`src/rtl/spi_pkg.sv`:
```
// Shared SPI definitions: FSM state encoding, default frame width and counter sizing helper.
// Used by both the master receiver and the slave transmitter.
package spi_pkg;

    localparam int SPI_DATA_WIDTH = 16;

    typedef logic [2:0] spi_state_t;

    localparam spi_state_t ST_IDLE  = 3'd0;
    localparam spi_state_t ST_SETUP = 3'd1;
    localparam spi_state_t ST_LOW   = 3'd2;
    localparam spi_state_t ST_HIGH  = 3'd3;
    localparam spi_state_t ST_DONE  = 3'd4;

    // Bits needed to hold values 0..max_val without wrapping.
    function automatic int cnt_w(input int max_val);
        int w;
        w = $clog2(max_val + 1);
        return (w < 1) ? 1 : w;
    endfunction

endpackage

```
`src/rtl/spi_sclk_gen.sv`:
```
// Half-period divider: one-cycle tick every CLK_DIV cycles while run is high.
// Counter is held at zero when idle so each phase starts a full half-period.
module spi_sclk_gen
    import spi_pkg::*;
#(
    parameter int CLK_DIV = 4
) (
    input  logic clk,
    input  logic reset,
    input  logic run,
    output logic tick
);

    localparam int CW = cnt_w(CLK_DIV - 1);
    localparam logic [CW-1:0] LAST = CW'(CLK_DIV - 1);

    logic [CW-1:0] div_cnt;

    assign tick = run && (div_cnt == LAST);

    always_ff @(posedge clk or posedge reset) begin
        if (reset) begin
            div_cnt <= '0;
        end else if (!run || tick) begin
            div_cnt <= '0;
        end else begin
            div_cnt <= div_cnt + 1'b1;
        end
    end

endmodule

```
`src/rtl/spi_master_rx.sv`:
```
// SPI master receiver: runs one DATA_WIDTH frame per accepted start_rx, MSB first.
// Latency start_rx -> rx_valid is 1 + CLK_DIV + 2*(DATA_WIDTH+1)*CLK_DIV cycles.
module spi_master_rx
    import spi_pkg::*;
#(
    parameter int DATA_WIDTH = SPI_DATA_WIDTH,
    parameter int CLK_DIV    = 4
) (
    input  logic                  clk,
    input  logic                  reset,
    input  logic                  start_rx,
    input  logic                  miso,
    output logic                  sclk,
    output logic                  cs_n,
    output logic                  busy,
    output logic [DATA_WIDTH-1:0] data_received,
    output logic                  rx_valid
);

    localparam int FW = cnt_w(DATA_WIDTH + 1);
    localparam logic [FW-1:0] LAST_FALL = FW'(DATA_WIDTH + 1);
    localparam logic [FW-1:0] FIRST_BIT = FW'(1);
    localparam logic [FW-1:0] LAST_BIT  = FW'(DATA_WIDTH);

    spi_state_t            state;
    logic [FW-1:0]         fall_cnt;
    logic [DATA_WIDTH-1:0] shift_reg;
    logic [1:0]            miso_sync;
    logic                  tick;
    logic                  run;

    assign run = (state == ST_SETUP) || (state == ST_LOW) || (state == ST_HIGH);

    spi_sclk_gen #(
        .CLK_DIV (CLK_DIV)
    ) u_sclk_gen (
        .clk   (clk),
        .reset (reset),
        .run   (run),
        .tick  (tick)
    );

    always_ff @(posedge clk or posedge reset) begin
        if (reset) begin
            miso_sync <= '0;
        end else begin
            miso_sync <= {miso_sync[0], miso};
        end
    end

    // The first falling edge only lets the slave drive its MSB, so sampling
    // happens on rising edges 1..DATA_WIDTH; the extra final rising edge is idle.
    always_ff @(posedge clk or posedge reset) begin
        if (reset) begin
            state         <= ST_IDLE;
            sclk          <= 1'b1;
            cs_n          <= 1'b1;
            busy          <= 1'b0;
            rx_valid      <= 1'b0;
            data_received <= '0;
            fall_cnt      <= '0;
            shift_reg     <= '0;
        end else begin
            rx_valid <= 1'b0;
            case (state)
                ST_IDLE: begin
                    if (start_rx) begin
                        state     <= ST_SETUP;
                        cs_n      <= 1'b0;
                        busy      <= 1'b1;
                        fall_cnt  <= '0;
                        shift_reg <= '0;
                    end
                end
                ST_SETUP: begin
                    if (tick) begin
                        state    <= ST_LOW;
                        sclk     <= 1'b0;
                        fall_cnt <= fall_cnt + 1'b1;
                    end
                end
                ST_LOW: begin
                    if (tick) begin
                        state <= ST_HIGH;
                        sclk  <= 1'b1;
                        if (fall_cnt >= FIRST_BIT && fall_cnt <= LAST_BIT) begin
                            shift_reg <= {shift_reg[DATA_WIDTH-2:0], miso_sync[1]};
                        end
                    end
                end
                ST_HIGH: begin
                    if (tick) begin
                        if (fall_cnt < LAST_FALL) begin
                            state    <= ST_LOW;
                            sclk     <= 1'b0;
                            fall_cnt <= fall_cnt + 1'b1;
                        end else begin
                            state         <= ST_DONE;
                            cs_n          <= 1'b1;
                            data_received <= shift_reg;
                            rx_valid      <= 1'b1;
                        end
                    end
                end
                ST_DONE: begin
                    state <= ST_IDLE;
                    busy  <= 1'b0;
                end
                default: begin
                    state <= ST_IDLE;
                    sclk  <= 1'b1;
                    cs_n  <= 1'b1;
                    busy  <= 1'b0;
                end
            endcase
        end
    end

endmodule
```
`config.mk`:
```
export PLATFORM = ihp-sg13g2
export DESIGN_NAME = spi_master_rx
export DESIGN_NICKNAME = d
export VERILOG_FILES = /design/src/rtl/spi_pkg.sv /design/src/rtl/spi_sclk_gen.sv /design/src/rtl/spi_master_rx.sv
export SDC_FILE = /design/constraint.sdc
export NUM_CORES = 1
export LEC_CHECK = 0
export BUFFER_PORTS_ARGS = -buffer_cell sg13g2_buf_2
export CAP_MARGIN = 10
export CORE_ASPECT_RATIO = 1.2
export CORE_MARGIN = 20
export CORE_UTILIZATION = 35
export CTS_CLUSTER_SIZE = 5
export DETAILED_ROUTE_END_ITERATION = 6
export PLACE_DENSITY = 0.61
export SKIP_LAST_GASP = 1
export SYNTH_ARGS = -nofsm -noshare
export SYNTH_HDL_FRONTEND = slang
export SYNTH_SLANG_ARGS = --single-unit
```
`constraint.sdc`:
```
create_clock -name clk -period 1.6 [get_ports clk]
set_input_delay 0.16 -clock clk [delete_from_list [all_inputs] [get_ports clk]]
set_output_delay 0.16 -clock clk [all_outputs]
set_load 0.1 [all_outputs]
```
# Word-level counts from Yosys, hierarchy flattened
# Cells that the tools add are included.
# op_classes
addsub	2
order_cmp	3
n_eq_ne	12
n_mux	30
bitwise_logic	4
n_reduce_logical	19
# op_table
operator	n
$mux W16	3
$pmux W16 S2	1
$mux W5	4
$mux W3	5
$pmux W5 S3	1
$pmux W3 S4	1
$reduce_and A4 Y1	3
$mux W1	11
$ne A2 B1 Y1 const B	5
$reduce_and A5 Y1	2
$eq A3 B2 Y1 const B	2
$reduce_or A3 Y1	2
$add A5 B1 Y5 const B	1
$ge A5 B1 Y1 const B	1
$le A5 B5 Y1 const B	1
$lt A5 B5 Y1 const B	1
$ne A2 B2 Y1 const B	2
$not A1 Y1	4
$pmux W1 S4	1
$eq A3 B1 Y1 const B	1
$eq A3 B3 Y1 const B	1
$logic_not A3 Y1	1
$logic_or A1 B1 Y1	3
$pmux W1 S3	1
11 further kinds	12
# totals
reg_bits	48
input_bits	4
out_inout_bits	20
elab_cells	80

# Depth between registers and ports, before layout
# Gate-level depths: netlist of run 1.
# depth
word_depth	6
mapped_depth	7
mapped_depth_nobuf	4

# Hierarchy
# A second synthesis of run 1 with hierarchy kept.
# unflattened
hier_cells	176
hier_area_um2	3777.5
# by_module_without_submodules
module	n_inst	cells_each	area_per_inst_um2	seq_area_each_um2
spi_master_rx	1	169	3628.7	2253.5
spi_sclk_gen	1	7	148.8	98.0

# Worst setup path after synthesis of run 1
# OpenSTA, ideal clock, no wires.
# synth_path
path_kind	flip-flop to flip-flop
from	reg fall_cnt[0]
to	reg shift_reg[0]
setup_ns	0.120
arrival_ns	1.013
required_ns	1.480
path_slack_ns	0.467
stages_incl_launch_ff	7
n_path_buf	2
synth_period_minus_slack_ns	1.133
cell_sequence	dfrbpq_1 -> or4_1 -> buf_4 -> xor2_1 -> buf_8 -> nand4_1 -> nand3_1
# synth_via
elab_chain_len	4
word_cells_on_any_way	5
classes_between	order compare (2); eq/ne (1); reduce/logical (2)
# synth_rtl
item	line_no	text
start: declaration	spi_master_rx.sv:26	logic [FW-1:0] fall_cnt;
start signal: assignment	spi_master_rx.sv:79	fall_cnt <= fall_cnt + 1'b1;
start signal: assignment	spi_master_rx.sv:96	fall_cnt <= fall_cnt + 1'b1;
$ge A5 B1 Y1 / $le A5 B5 Y1 (equally long branches)	spi_master_rx.sv:86	if (fall_cnt >= FIRST_BIT && fall_cnt <= LAST_BIT) begin
$logic_and A1 B1 Y1 *	spi_master_rx.sv:86	
$ne A2 B1 Y1 (no line) *	--	
$reduce_and A4 Y1 (no line) *	--	
end signal: assignment	spi_master_rx.sv:87	shift_reg <= {shift_reg[DATA_WIDTH-2:0], miso_sync[1]};
end: declaration	spi_master_rx.sv:27	logic [DATA_WIDTH-1:0] shift_reg;
# Mark *: on every way between the ends. The rest lies on a longest branch, timed or not.
# A chain may end at the register's enable or synchronous reset.

# Final worst setup path of run 1
# layout_path
from	reg u_sclk_gen.div_cnt[1]
to	reg data_received[7]
# layout_via
elab_chain_len	3
# layout_rtl
item	line_no	text
start: declaration	spi_sclk_gen.sv:17	logic [CW-1:0] div_cnt;
start signal: assignment	spi_sclk_gen.sv:27	div_cnt <= div_cnt + 1'b1;
$eq A2 B2 Y1	spi_sclk_gen.sv:19	assign tick = run && (div_cnt == LAST);
$logic_and A1 B1 Y1	spi_sclk_gen.sv:19	
$reduce_and A3 Y1 (no line)	--	
end signal: assignment	spi_master_rx.sv:100	data_received <= shift_reg;
end: declaration	spi_master_rx.sv:16	output logic [DATA_WIDTH-1:0] data_received,
# No other way between the ends.

==> summary.txt, run 1 <==
Run status
  • Outcome: completed

Placement
  • Setup WS pre-CTS: 0.2260 ns
  • Port Buffer Count: 23
  • Post-DP HPWL: 4971 um
  • RePlAce Congestion: 0.4753

Clocking
  • Cts bufs inserted: 9
  • Clock-pin slew of the registers on the worst-case setup and hold paths: 0.04 ns
  • Root Buffer: buf_4
  • Worst skew pair latency: 0.23 ns
  • Resize count post-CTS: 0
  • Setup Fix Bufs, Post-CTS: 0
  • CTS tree: done
  • H-tree depth: 3
  • CTS sink cnt: 48
  • Bufs on Longest Clock Path: 2

Worst setup path
  • Critical Path RT: 1.71 ns
  • Slowest CP cell: dfrbpq_1
  • CP max stage delay: 0.27 ns
  • Crit path buffers/inverters: 1
  • Delay-heaviest family, CP: simple AND/OR/NAND/NOR gates
  • Cells along the critical path: nand3_1 -> nor2_2 -> and2_1 -> buf_1 -> mux2_1
  • WP data arrival: 1.48 ns
  • Crit-path max FO: 8
  • CP Launch Type: flop
  • Kind of critical path: reg -> reg
  • Crit end category: flop

GRT
  • GR Metal2 Demand/Resource: 0.1024
  • Vias in the first global route: 1824
  • Initial antenna violation count: 0
  • Busiest grt layer: Metal2
  • Largest net degree at the start of global routing: 9
  • Metal3 Use GR: 0.07514
  • First-pass GRT wire length: 11150 um
  • Metal4 usage in global routing: 0
  • Gr usage total: 0.04367
  • Gr ovfl total: 0

Final layout
  • # nets final: 279
  • Area grow syn2layout: 7.857%
  • Share of cells above drive strength 1: 0.1319
  • Multi-input gate area: 1609 um^2
  • Final core occ: 0.3896
  • Fillers: 751
  • Total area of sequential cells: 2351 um^2
  • N_diodes: 0

Floorplan
  • Num rows: 31
  • Tap cells: 0
  • Chip width: 140.3 um
  • Starting Density: 0.3612
  • Core ar.: 11700 um^2
  • Die H: 160.4 um
  • Die Area: 22500 um^2
  • Io pins: 24

STA
  • Final Setup Violations: 0
  • Final period utilization: 0.8548
  • Slack of the critical path: 0.2323 ns
  • Hold Fails Final Rpt: 0
  • Pins over their fanout limit: 0
  • Slew Limit Fails: 0
  • Unrepaired setup endpoints after global routing: no
  • Setup TNS: 0 ns
  • Slew headroom: 0.8602
  • Tmin final: 1.368 ns
  • Fmax achieved: 731.2 MHz
  • Actual slew at the worst max-slew pin: 0.3506 ns
  • Skew final: 0.007650 ns
  • WHS: 0.1318 ns

Min path
  • Hold crit path type: in -> reg

Route
  • Final wirelength: 6726 um
  • DR iter-0 viols: 120
  • WL per Instance: 24.64 um
  • Vias: 1741
  • Pre-antenna DRT Iters: 4
  • Post-detailed-route count of antenna-violating nets: 0
  • Vias per cell: 6.377
  • Drt drc: 0

Flow run
  • Number of max-cap violations: 0

Yosys
  • Synth cell types: 26
  • Seq/Total Area, Yosys: 0.5565
  • Total number of yosys warnings: 1
  • Syn Nets: 234
  • Top_reg_cell synth: dfrbpq_1
  • Mean post-synth cell area: 18.37 um^2
  • Mapped Cells: 230
  • Register bit count reported by yosys: 48
  • Synth Cell Area: 4226 um^2

Power and ir drop
  • Power Density: 444.2 nW/um^2
  • Leak: 463.9 nW
  • Maximum vdd drop: 4.402 mV
[synthesized netlist by cell type, types with 3 or more instances]
cell      instances  area share
nor2_1            4      0.0069
inv_1             9       0.012
a21oi_1          11       0.024
nor3_1            3      0.0064
nand4_1          18       0.046
o21ai_1          24       0.052
buf_8             5       0.028
dfrbpq_1         48        0.56
and2_1           19       0.041
nand2_1          22       0.038
nand3_1          24       0.052
mux2_1           17       0.073
buf_1             7       0.012
[report_power, final]
group	switching, mW	internal (mW)
logic	0.0172	0.00713
registers	0.00120	1.55
clock network	0.246	0.207
[cell usage in the layout, fill, tap and decap left out]
cell type / synthesis / final
xor2_1: 1 / 1
buf_2: 2 / 25
dlygate4sd3_1: 0 / 1
mux2_1: 17 / 17
inv_1: 9 / 9
dfrbpq_1: 48 / 48
and3_1: 1 / 1
nor2b_1: 2 / 2
a21oi_1: 11 / 11
o21ai_1: 24 / 24
xnor2_1: 2 / 2
nand2b_1: 1 / 1
nand2_1: 22 / 22
a21o_1: 2 / 2
and2_2: 1 / 1
nor2_1: 4 / 4
or4_1: 1 / 1
nor2_2: 1 / 1
and2_1: 19 / 19
buf_1: 7 / 24
a22oi_1: 2 / 2
buf_4: 2 / 9
a221oi_1: 1 / 1
nor3_1: 3 / 3
nand3_1: 24 / 24
nand4_1: 18 / 18
[cells by family after synthesis]
family / synth area share
XOR/XNOR: 0.01031
flip-flops: 0.5565
multiplexers: 0.07299
AO/OA/AOI/OAI: 0.08972
buffers and inverters: 0.06269
AND/OR/NAND/NOR: 0.2078
[through the flow]
stage / power, mW / instances / instance area [um^2]
2_1_floorplan: 1.580 / 230 / 4226
3_3_place_gp: 1.589 / 263 / 4411
3_5_place_dp: 1.589 / 263 / 4411
4_1_cts: 2.042 / 272 / 4541
5_1_grt: 2.082 / 273 / 4558
6_report: 2.025 / 273 / 4558
[final cells by class]
type,count,area share
Clock buffer,9,0.02866
Sequential cell,48,0.5159
Inverter,9,0.01075
Timing Repair Buffer,50,0.09156
Multi-Input combinational cell,157,0.3531
[tightest hold or removal path, cell delays in order]
cell	delay (ns)
buf_2	0.07
a21oi_1	0.07
nor2_1	0.03
[per-layer routing]
metal	part of all wire	wire length, um
Metal2	0.53	3538
Metal3	0.46	3096
Metal4	0.014	91
Metal5	0	0
[timing repair]
action | CTS | global route
hold buffers | 0 | 1
setup endpoints to repair | 0 | 0
hold endpoints to repair | 0 | 1
[path summary, 6_finish.rpt]
path	start	endpoint	slack [ns]	cells past startpoint
worst max-delay path	u_sclk_gen.div_cnt[1]	data_received[7]	0.23	5
worst min register to register	miso_sync[0]	miso_sync[1]	0.19	0
worst min-delay path	start_rx	busy	0.13	3
worst max register to register	u_sclk_gen.div_cnt[1]	data_received[7]	0.23	5
min in group asynchronous	reset	u_sclk_gen.div_cnt[0]	0.19	2
max in group asynchronous	reset	data_received[10]	0.98	4
Power figures use the tool's default switching activity.
==> inputs of run 2 (changes only) <==
--- a/config.mk
+++ b/config.mk
@@ -5,14 +5,15 @@
 export SDC_FILE = /design/constraint.sdc
 export NUM_CORES = 1
 export LEC_CHECK = 0
+export ABC_AREA = 1
 export BUFFER_PORTS_ARGS = -buffer_cell sg13g2_buf_2
 export CAP_MARGIN = 10
 export CORE_ASPECT_RATIO = 1.2
 export CORE_MARGIN = 20
-export CORE_UTILIZATION = 35
+export CORE_UTILIZATION = 45
 export CTS_CLUSTER_SIZE = 5
 export DETAILED_ROUTE_END_ITERATION = 6
-export PLACE_DENSITY = 0.61
+export PLACE_DENSITY = 0.74
 export SKIP_LAST_GASP = 1
 export SYNTH_ARGS = -nofsm -noshare
 export SYNTH_HDL_FRONTEND = slang
==> run 2 against run 1 <==
Global-route usage rose by 0.55 points. Sequential share of layout area increased by 2.2 points. Critical endpoint is now shift_reg[13]. Via count shrank 6.1%.
==> summary.txt, run 2 <==
GRT
  • Metal4 usage in global routing: 0
  • Initial antenna violation count: 0
  • Vias in the first global route: 1593
  • Metal3 Use GR: 0.07439
  • First-pass GRT wire length: 9619 um
  • GR Metal2 Demand/Resource: 0.1300
  • Gr ovfl total: 0
  • Largest net degree at the start of global routing: 9
  • Busiest grt layer: Metal2
  • Gr usage total: 0.04915

Clocking
  • Setup Fix Bufs, Post-CTS: 0
  • Post-CTS Hold Fix Bufs: 0
  • Clock-pin slew of the registers on the worst-case setup and hold paths: 0.04 ns
  • Resize count post-CTS: 0
  • CTS tree: done
  • Cts bufs inserted: 9
  • Worst skew pair latency: 0.23 ns
  • H-tree depth: 3
  • CTS sink cnt: 48
  • Bufs on Longest Clock Path: 2
  • Root Buffer: buf_4

STA
  • Slew Limit Fails: 0
  • Fmax achieved: 822.3 MHz
  • Hold Fails Final Rpt: 0
  • Skew final: 0.004885 ns
  • Pins over their fanout limit: 0
  • Unrepaired setup endpoints after global routing: no
  • Actual slew at the worst max-slew pin: 0.2569 ns
  • Final Setup Violations: 0
  • Tmin final: 1.216 ns
  • Final period utilization: 0.7601
  • Setup TNS: 0 ns
  • Slew headroom: 0.8975

Min path
  • Hold crit path type: in -> async

Yosys
  • Top post-synthesis cells by count: nand2_1, dfrbpq_1, inv_1, nand3_1
  • Register bit count reported by yosys: 48
  • Synth top area cells: dfrbpq_1, nand2_1, nand3_1
  • Mapped Cells: 249
  • Yosys top cell area share: 0.5872
  • Top_reg_cell synth: dfrbpq_1
  • Mean post-synth cell area: 16.08 um^2
  • Cell with the most instances after synthesis: nand2_1
  • Synth Cell Area: 4004 um^2
  • Seq/Total Area, Yosys: 0.5872
  • Total number of yosys warnings: 1
  • Syn Nets: 253
  • Cell type with the largest total area after synthesis: dfrbpq_1
  • Synth cell types: 18

Power and ir drop
  • Leak: 273.9 nW
  • NetSw: 271.6 uW
  • Part of the power in combinational logic: 0.015
  • Switching share of power: 0.1324
  • Int Pwr: 1.780 mW
  • Clock power frac: 0.222
  • Reg power frac: 0.764
  • Power Density: 469.0 nW/um^2
  • Maximum vdd drop: 4.223 mV

Worst setup path
  • Crit-path max FO: 8
  • Kind of critical path: reg -> reg
  • WP data arrival: 1.33 ns
  • Critical Path RT: 1.72 ns
  • CP max stage delay: 0.25 ns
  • Cells along the critical path: nor2_1 -> nand2_1 -> nor2_1 -> nand3_1 -> buf_1 -> nand2b_1 -> nand2_1
  • CP Launch Type: flop
  • Slowest CP cell: nand3_1
  • Crit end category: flop
  • R2R setup slack: 0.38 ns

Floorplan
  • Chip width: 126.1 um
  • Core ar.: 8444 um^2
  • Tap cells: 0
  • Starting Density: 0.4742
  • Io pins: 24
  • Die H: 143.3 um
  • Die Area: 18080 um^2
  • Num rows: 26

Placement
  • Port Buffer Count: 23
  • DP Cell Count: 284
  • Post-DP HPWL: 4543 um
  • RePlAce Congestion: 0.4773

Route
  • Post-detailed-route count of antenna-violating nets: 0
  • Vias: 1634
  • Final wirelength: 5972 um
  • DR iter-0 viols: 76
  • Pre-antenna DRT Iters: 4
  • WL per Instance: 20.31 um
  • Vias per cell: 5.558
  • Drt drc: 0

Final layout
  • Final Instance Count excl. Fillers: 294
  • Area grow syn2layout: 9.243%
  • Share of cells above drive strength 1: 0.1395
  • N_diodes: 0
  • Fillers: 493
  • Commonest non-fill, non-tap cell in the layout: nand2_1
  • # nets final: 300
  • Final core occ: 0.5180
  • Most used cells in the layout excluding fill and tap cells: nand2_1, dfrbpq_1, inv_1

Flow run
  • Number of max-cap violations: 0

Run status
  • Outcome: completed
-- run 2: cell types whose count changed in the layout (fill, tap and decap cells not counted), moves of 17 or more --
cell / previous run / this run
and2_1: 19 / 1
nand4_1: 18 / 0
nand2_1: 22 / 66
mux2_1: 17 / 0
inv_1: 9 / 29
-- run 2: final cells by class --
cell class / count / area [um^2] / area share
timing repair buffer: 45 / 377.4 / 0.08627
clock buffer: 9 / 130.6 / 0.02986
multi-input combinational: 163 / 1357 / 0.3102
sequential: 48 / 2351 / 0.5375
inverter: 29 / 157.9 / 0.03608
-- run 2: worst max-delay path: cells and delay by family (launching register included) --
family,cells,cell delay (ns)
flops,1,0.24
simple gates,6,0.66
buf+inv,1,0.19
-- run 2: path summary, 6_finish.rpt --
kind / from / end / cells after the start
max: state[2] / shift_reg[13] / 7
min reg2reg: miso_sync[0] / miso_sync[1] / 0
min in group clk: start_rx / busy / 3
min: reset / rx_valid / 2
max reg2reg: state[2] / shift_reg[13] / 7
max in group asynchronous: reset / data_received[11] / 4
-- run 2: metal layers --
layer,wire (um),share of wire,vias up
Metal1,-,-,905
Metal2,3494,0.59,717
Metal3,2437,0.41,12
Metal4,40,0.0067,0
Metal5,0,0,-
-- run 2: cells by family (layout without fill, tap and decap cells) --
kind of cell,Yosys count,in the layout,share of synthesized area
and+or+nand+nor,142,142,0.2913
buffers and inverters,38,83,0.07386
AOI/OAI and AO/OA,21,21,0.04758
DFF,48,48,0.5872
-- run 2: power groups by stage --
stage,Combinational [mW],Sequential [mW],Clock [mW]
after global routing,0.0334,1.57,0.515
after global placement,0.0283,1.59,0
after detailed placement,0.0287,1.59,0
after floorplan,0.0163,1.59,0
after CTS,0.0290,1.57,0.469
final,0.0298,1.57,0.454
-- run 2: stage by stage --
stage | setup slack [ns] | cell area (um^2) | hold WS (ns) | power, mW
6_report | 0.3839 | 4375 | 0.1454 | 2.052
5_1_grt | 0.2167 | 4375 | 0.1259 | 2.113
4_1_cts | 0.3625 | 4358 | 0.0009024 | 2.065
3_5_place_dp | 0.3841 | 4228 | 0.1874 | 1.615
3_3_place_gp | 0.4166 | 4228 | 0.1846 | 1.614
2_1_floorplan | 0.3932 | 4004 | 0.1836 | 1.603
==> inputs of run 3 (changes only) <==
==> constraint.sdc (replaced) <==
create_clock -name clk -period 1.2 [get_ports clk]
set_input_delay 0.12 -clock clk [delete_from_list [all_inputs] [get_ports clk]]
set_output_delay 0.12 -clock clk [all_outputs]
set_load 0.1 [all_outputs]
==> run 3 against run 2 <==
Non-clock buffer count is 3 higher. Global-route usage is 0.091 points higher. Highest routed layer unchanged. Largest cell class unchanged. Sequential power is 33% higher. Core utilization is 0.58 points higher.
==> summary.txt, run 3 (synthesis results as in run 2) <==
Power and ir drop
  • Maximum vdd drop: 7.760 mV
  • Leak: 272.2 nW
  • Power Density: 619.3 nW/um^2

Worst setup path
  • Cells along the critical path: nand2_2 -> nor2_2 -> nor2b_2 -> nand2_2 -> buf_1 -> o21ai_1
  • Crit end category: flop
  • Kind of critical path: reg -> reg
  • CP max stage delay: 0.25 ns
  • Slowest CP cell: dfrbpq_1
  • Most used cell, CP: nand2_2
  • CP Launch Type: flop
  • WP data arrival: 1.20 ns
  • Crit-path max FO: 8
  • Critical Path RT: 1.30 ns

Clocking
  • H-tree depth: 3
  • Worst skew pair latency: 0.23 ns
  • CTS sink cnt: 48
  • Bufs on Longest Clock Path: 2
  • CTS tree: done
  • Cts bufs inserted: 9
  • Root Buffer: buf_4
  • Clock-pin slew of the registers on the worst-case setup and hold paths: 0.05 ns

Final layout
  • Share of cells above drive strength 1: 0.1751
  • N_diodes: 0
  • # nets final: 303
  • Multi-input gate area: 1361 um^2
  • Fillers: 490
  • Area grow syn2layout: 10.47%
  • Most used cells in the layout excluding fill and tap cells: nand2_1, dfrbpq_1, buf_2
  • Final Instance Count excl. Fillers: 297
  • Total area of sequential cells: 2353 um^2
  • Final core occ: 0.5239
  • Commonest non-fill, non-tap cell in the layout: nand2_1

Placement
  • Port Buffer Count: 23
  • RePlAce Congestion: 0.4763
  • DP Cell Count: 285
  • Post-DP HPWL: 4679 um

Route
  • Pre-antenna DRT Iters: 4
  • DR iter-0 viols: 85
  • Drt drc: 0
  • Vias per cell: 5.582
  • WL per Instance: 20.78 um
  • Post-detailed-route count of antenna-violating nets: 0
  • Final wirelength: 6171 um
  • Vias: 1658

STA
  • Slew Limit Fails: 0
  • Slew headroom: 0.9067
  • Tmin final: 1.107 ns
  • Pins over their fanout limit: 0
  • Final Setup Violations: 0
  • Final period utilization: 0.9222
  • WHS: 0.1057 ns
  • Skew final: 0.004578 ns
  • Fmax achieved: 903.7 MHz
  • Actual slew at the worst max-slew pin: 0.2339 ns
  • Unrepaired setup endpoints after global routing: yes
  • Hold Fails Final Rpt: 0

Run status
  • Outcome: completed

Floorplan
  • Die H: 143.3 um
  • Num rows: 26
  • Chip width: 126.1 um
  • Io pins: 24
  • Starting Density: 0.4742
  • Die Area: 18080 um^2
  • Core ar.: 8444 um^2
  • Tap cells: 0

Min path
  • Hold crit path type: in -> async

Flow run
  • Number of max-cap violations: 0

GRT
  • Initial antenna violation count: 0
  • Largest net degree at the start of global routing: 9
  • First-pass GRT wire length: 9885 um
  • Gr ovfl total: 0
  • Gr usage total: 0.05006
  • Vias in the first global route: 1656
run 3: worst max-delay path, delay by kind of cell, from the launching register on:
kind	cells	cell delay, ns
buf+inv	1	0.17
simple gates	4	0.44
flops	1	0.25
compound gates	1	0.11
run 3: cell type report:
type	instances	share of cell area
sequential	48	0.5320
inverter	29	0.03569
timing repair buffer	48	0.09516
multi-input combinational	163	0.3076
clock buffer	9	0.02953
run 3: repair_timing:
action,CTS,global route
gates resized for setup,0,7
setup buffers,0,2
hold buffers,1,0
hold endpoints to repair,1,0
endpoints found under the setup margin,0,17
run 3: final timing paths:
| kind | from | endpoint | slack (ns) | cells past startpoint |
|---|---|---|---|---|
| min | reset | fall_cnt[0] | 0.11 | 2 |
| max in group asynchronous | reset | data_received[1] | 0.63 | 4 |
| min reg2reg | miso_sync[0] | miso_sync[1] | 0.20 | 0 |
| max reg2reg | state[0] | data_received[5] | 0.09 | 6 |
| min in group clk | start_rx | state[1] | 0.20 | 4 |
| max | state[0] | data_received[5] | 0.09 | 6 |
run 3: metal layers:
layer	routed length, um	global-route usage	share of wire	vias to the layer above
Metal1	-	-	-	914
Metal2	3693	0.1448	0.60	720
Metal5	0	0	0	-
Metal3	2335	0.06669	0.38	24
Metal4	142	0	0.023	0
run 3: metrics by stage:
step,power (mW),area (um^2),setup WS (ns),TNS [ns]
after global placement,2.153,4240,0.1040,0
after global routing,2.807,4424,-0.009593,-0.009593
after detailed placement,2.154,4240,0.03188,0
final,2.739,4424,0.09338,0
after floorplan,2.137,4004,0.03320,0
after CTS,2.752,4387,0.01248,0
run 3: report_power, final:
group	internal, mW	switching [mW]
Clock	0.276	0.334
Sequential	2.08	0.00477
Combinational	0.0132	0.0275
Total	2.37	0.366
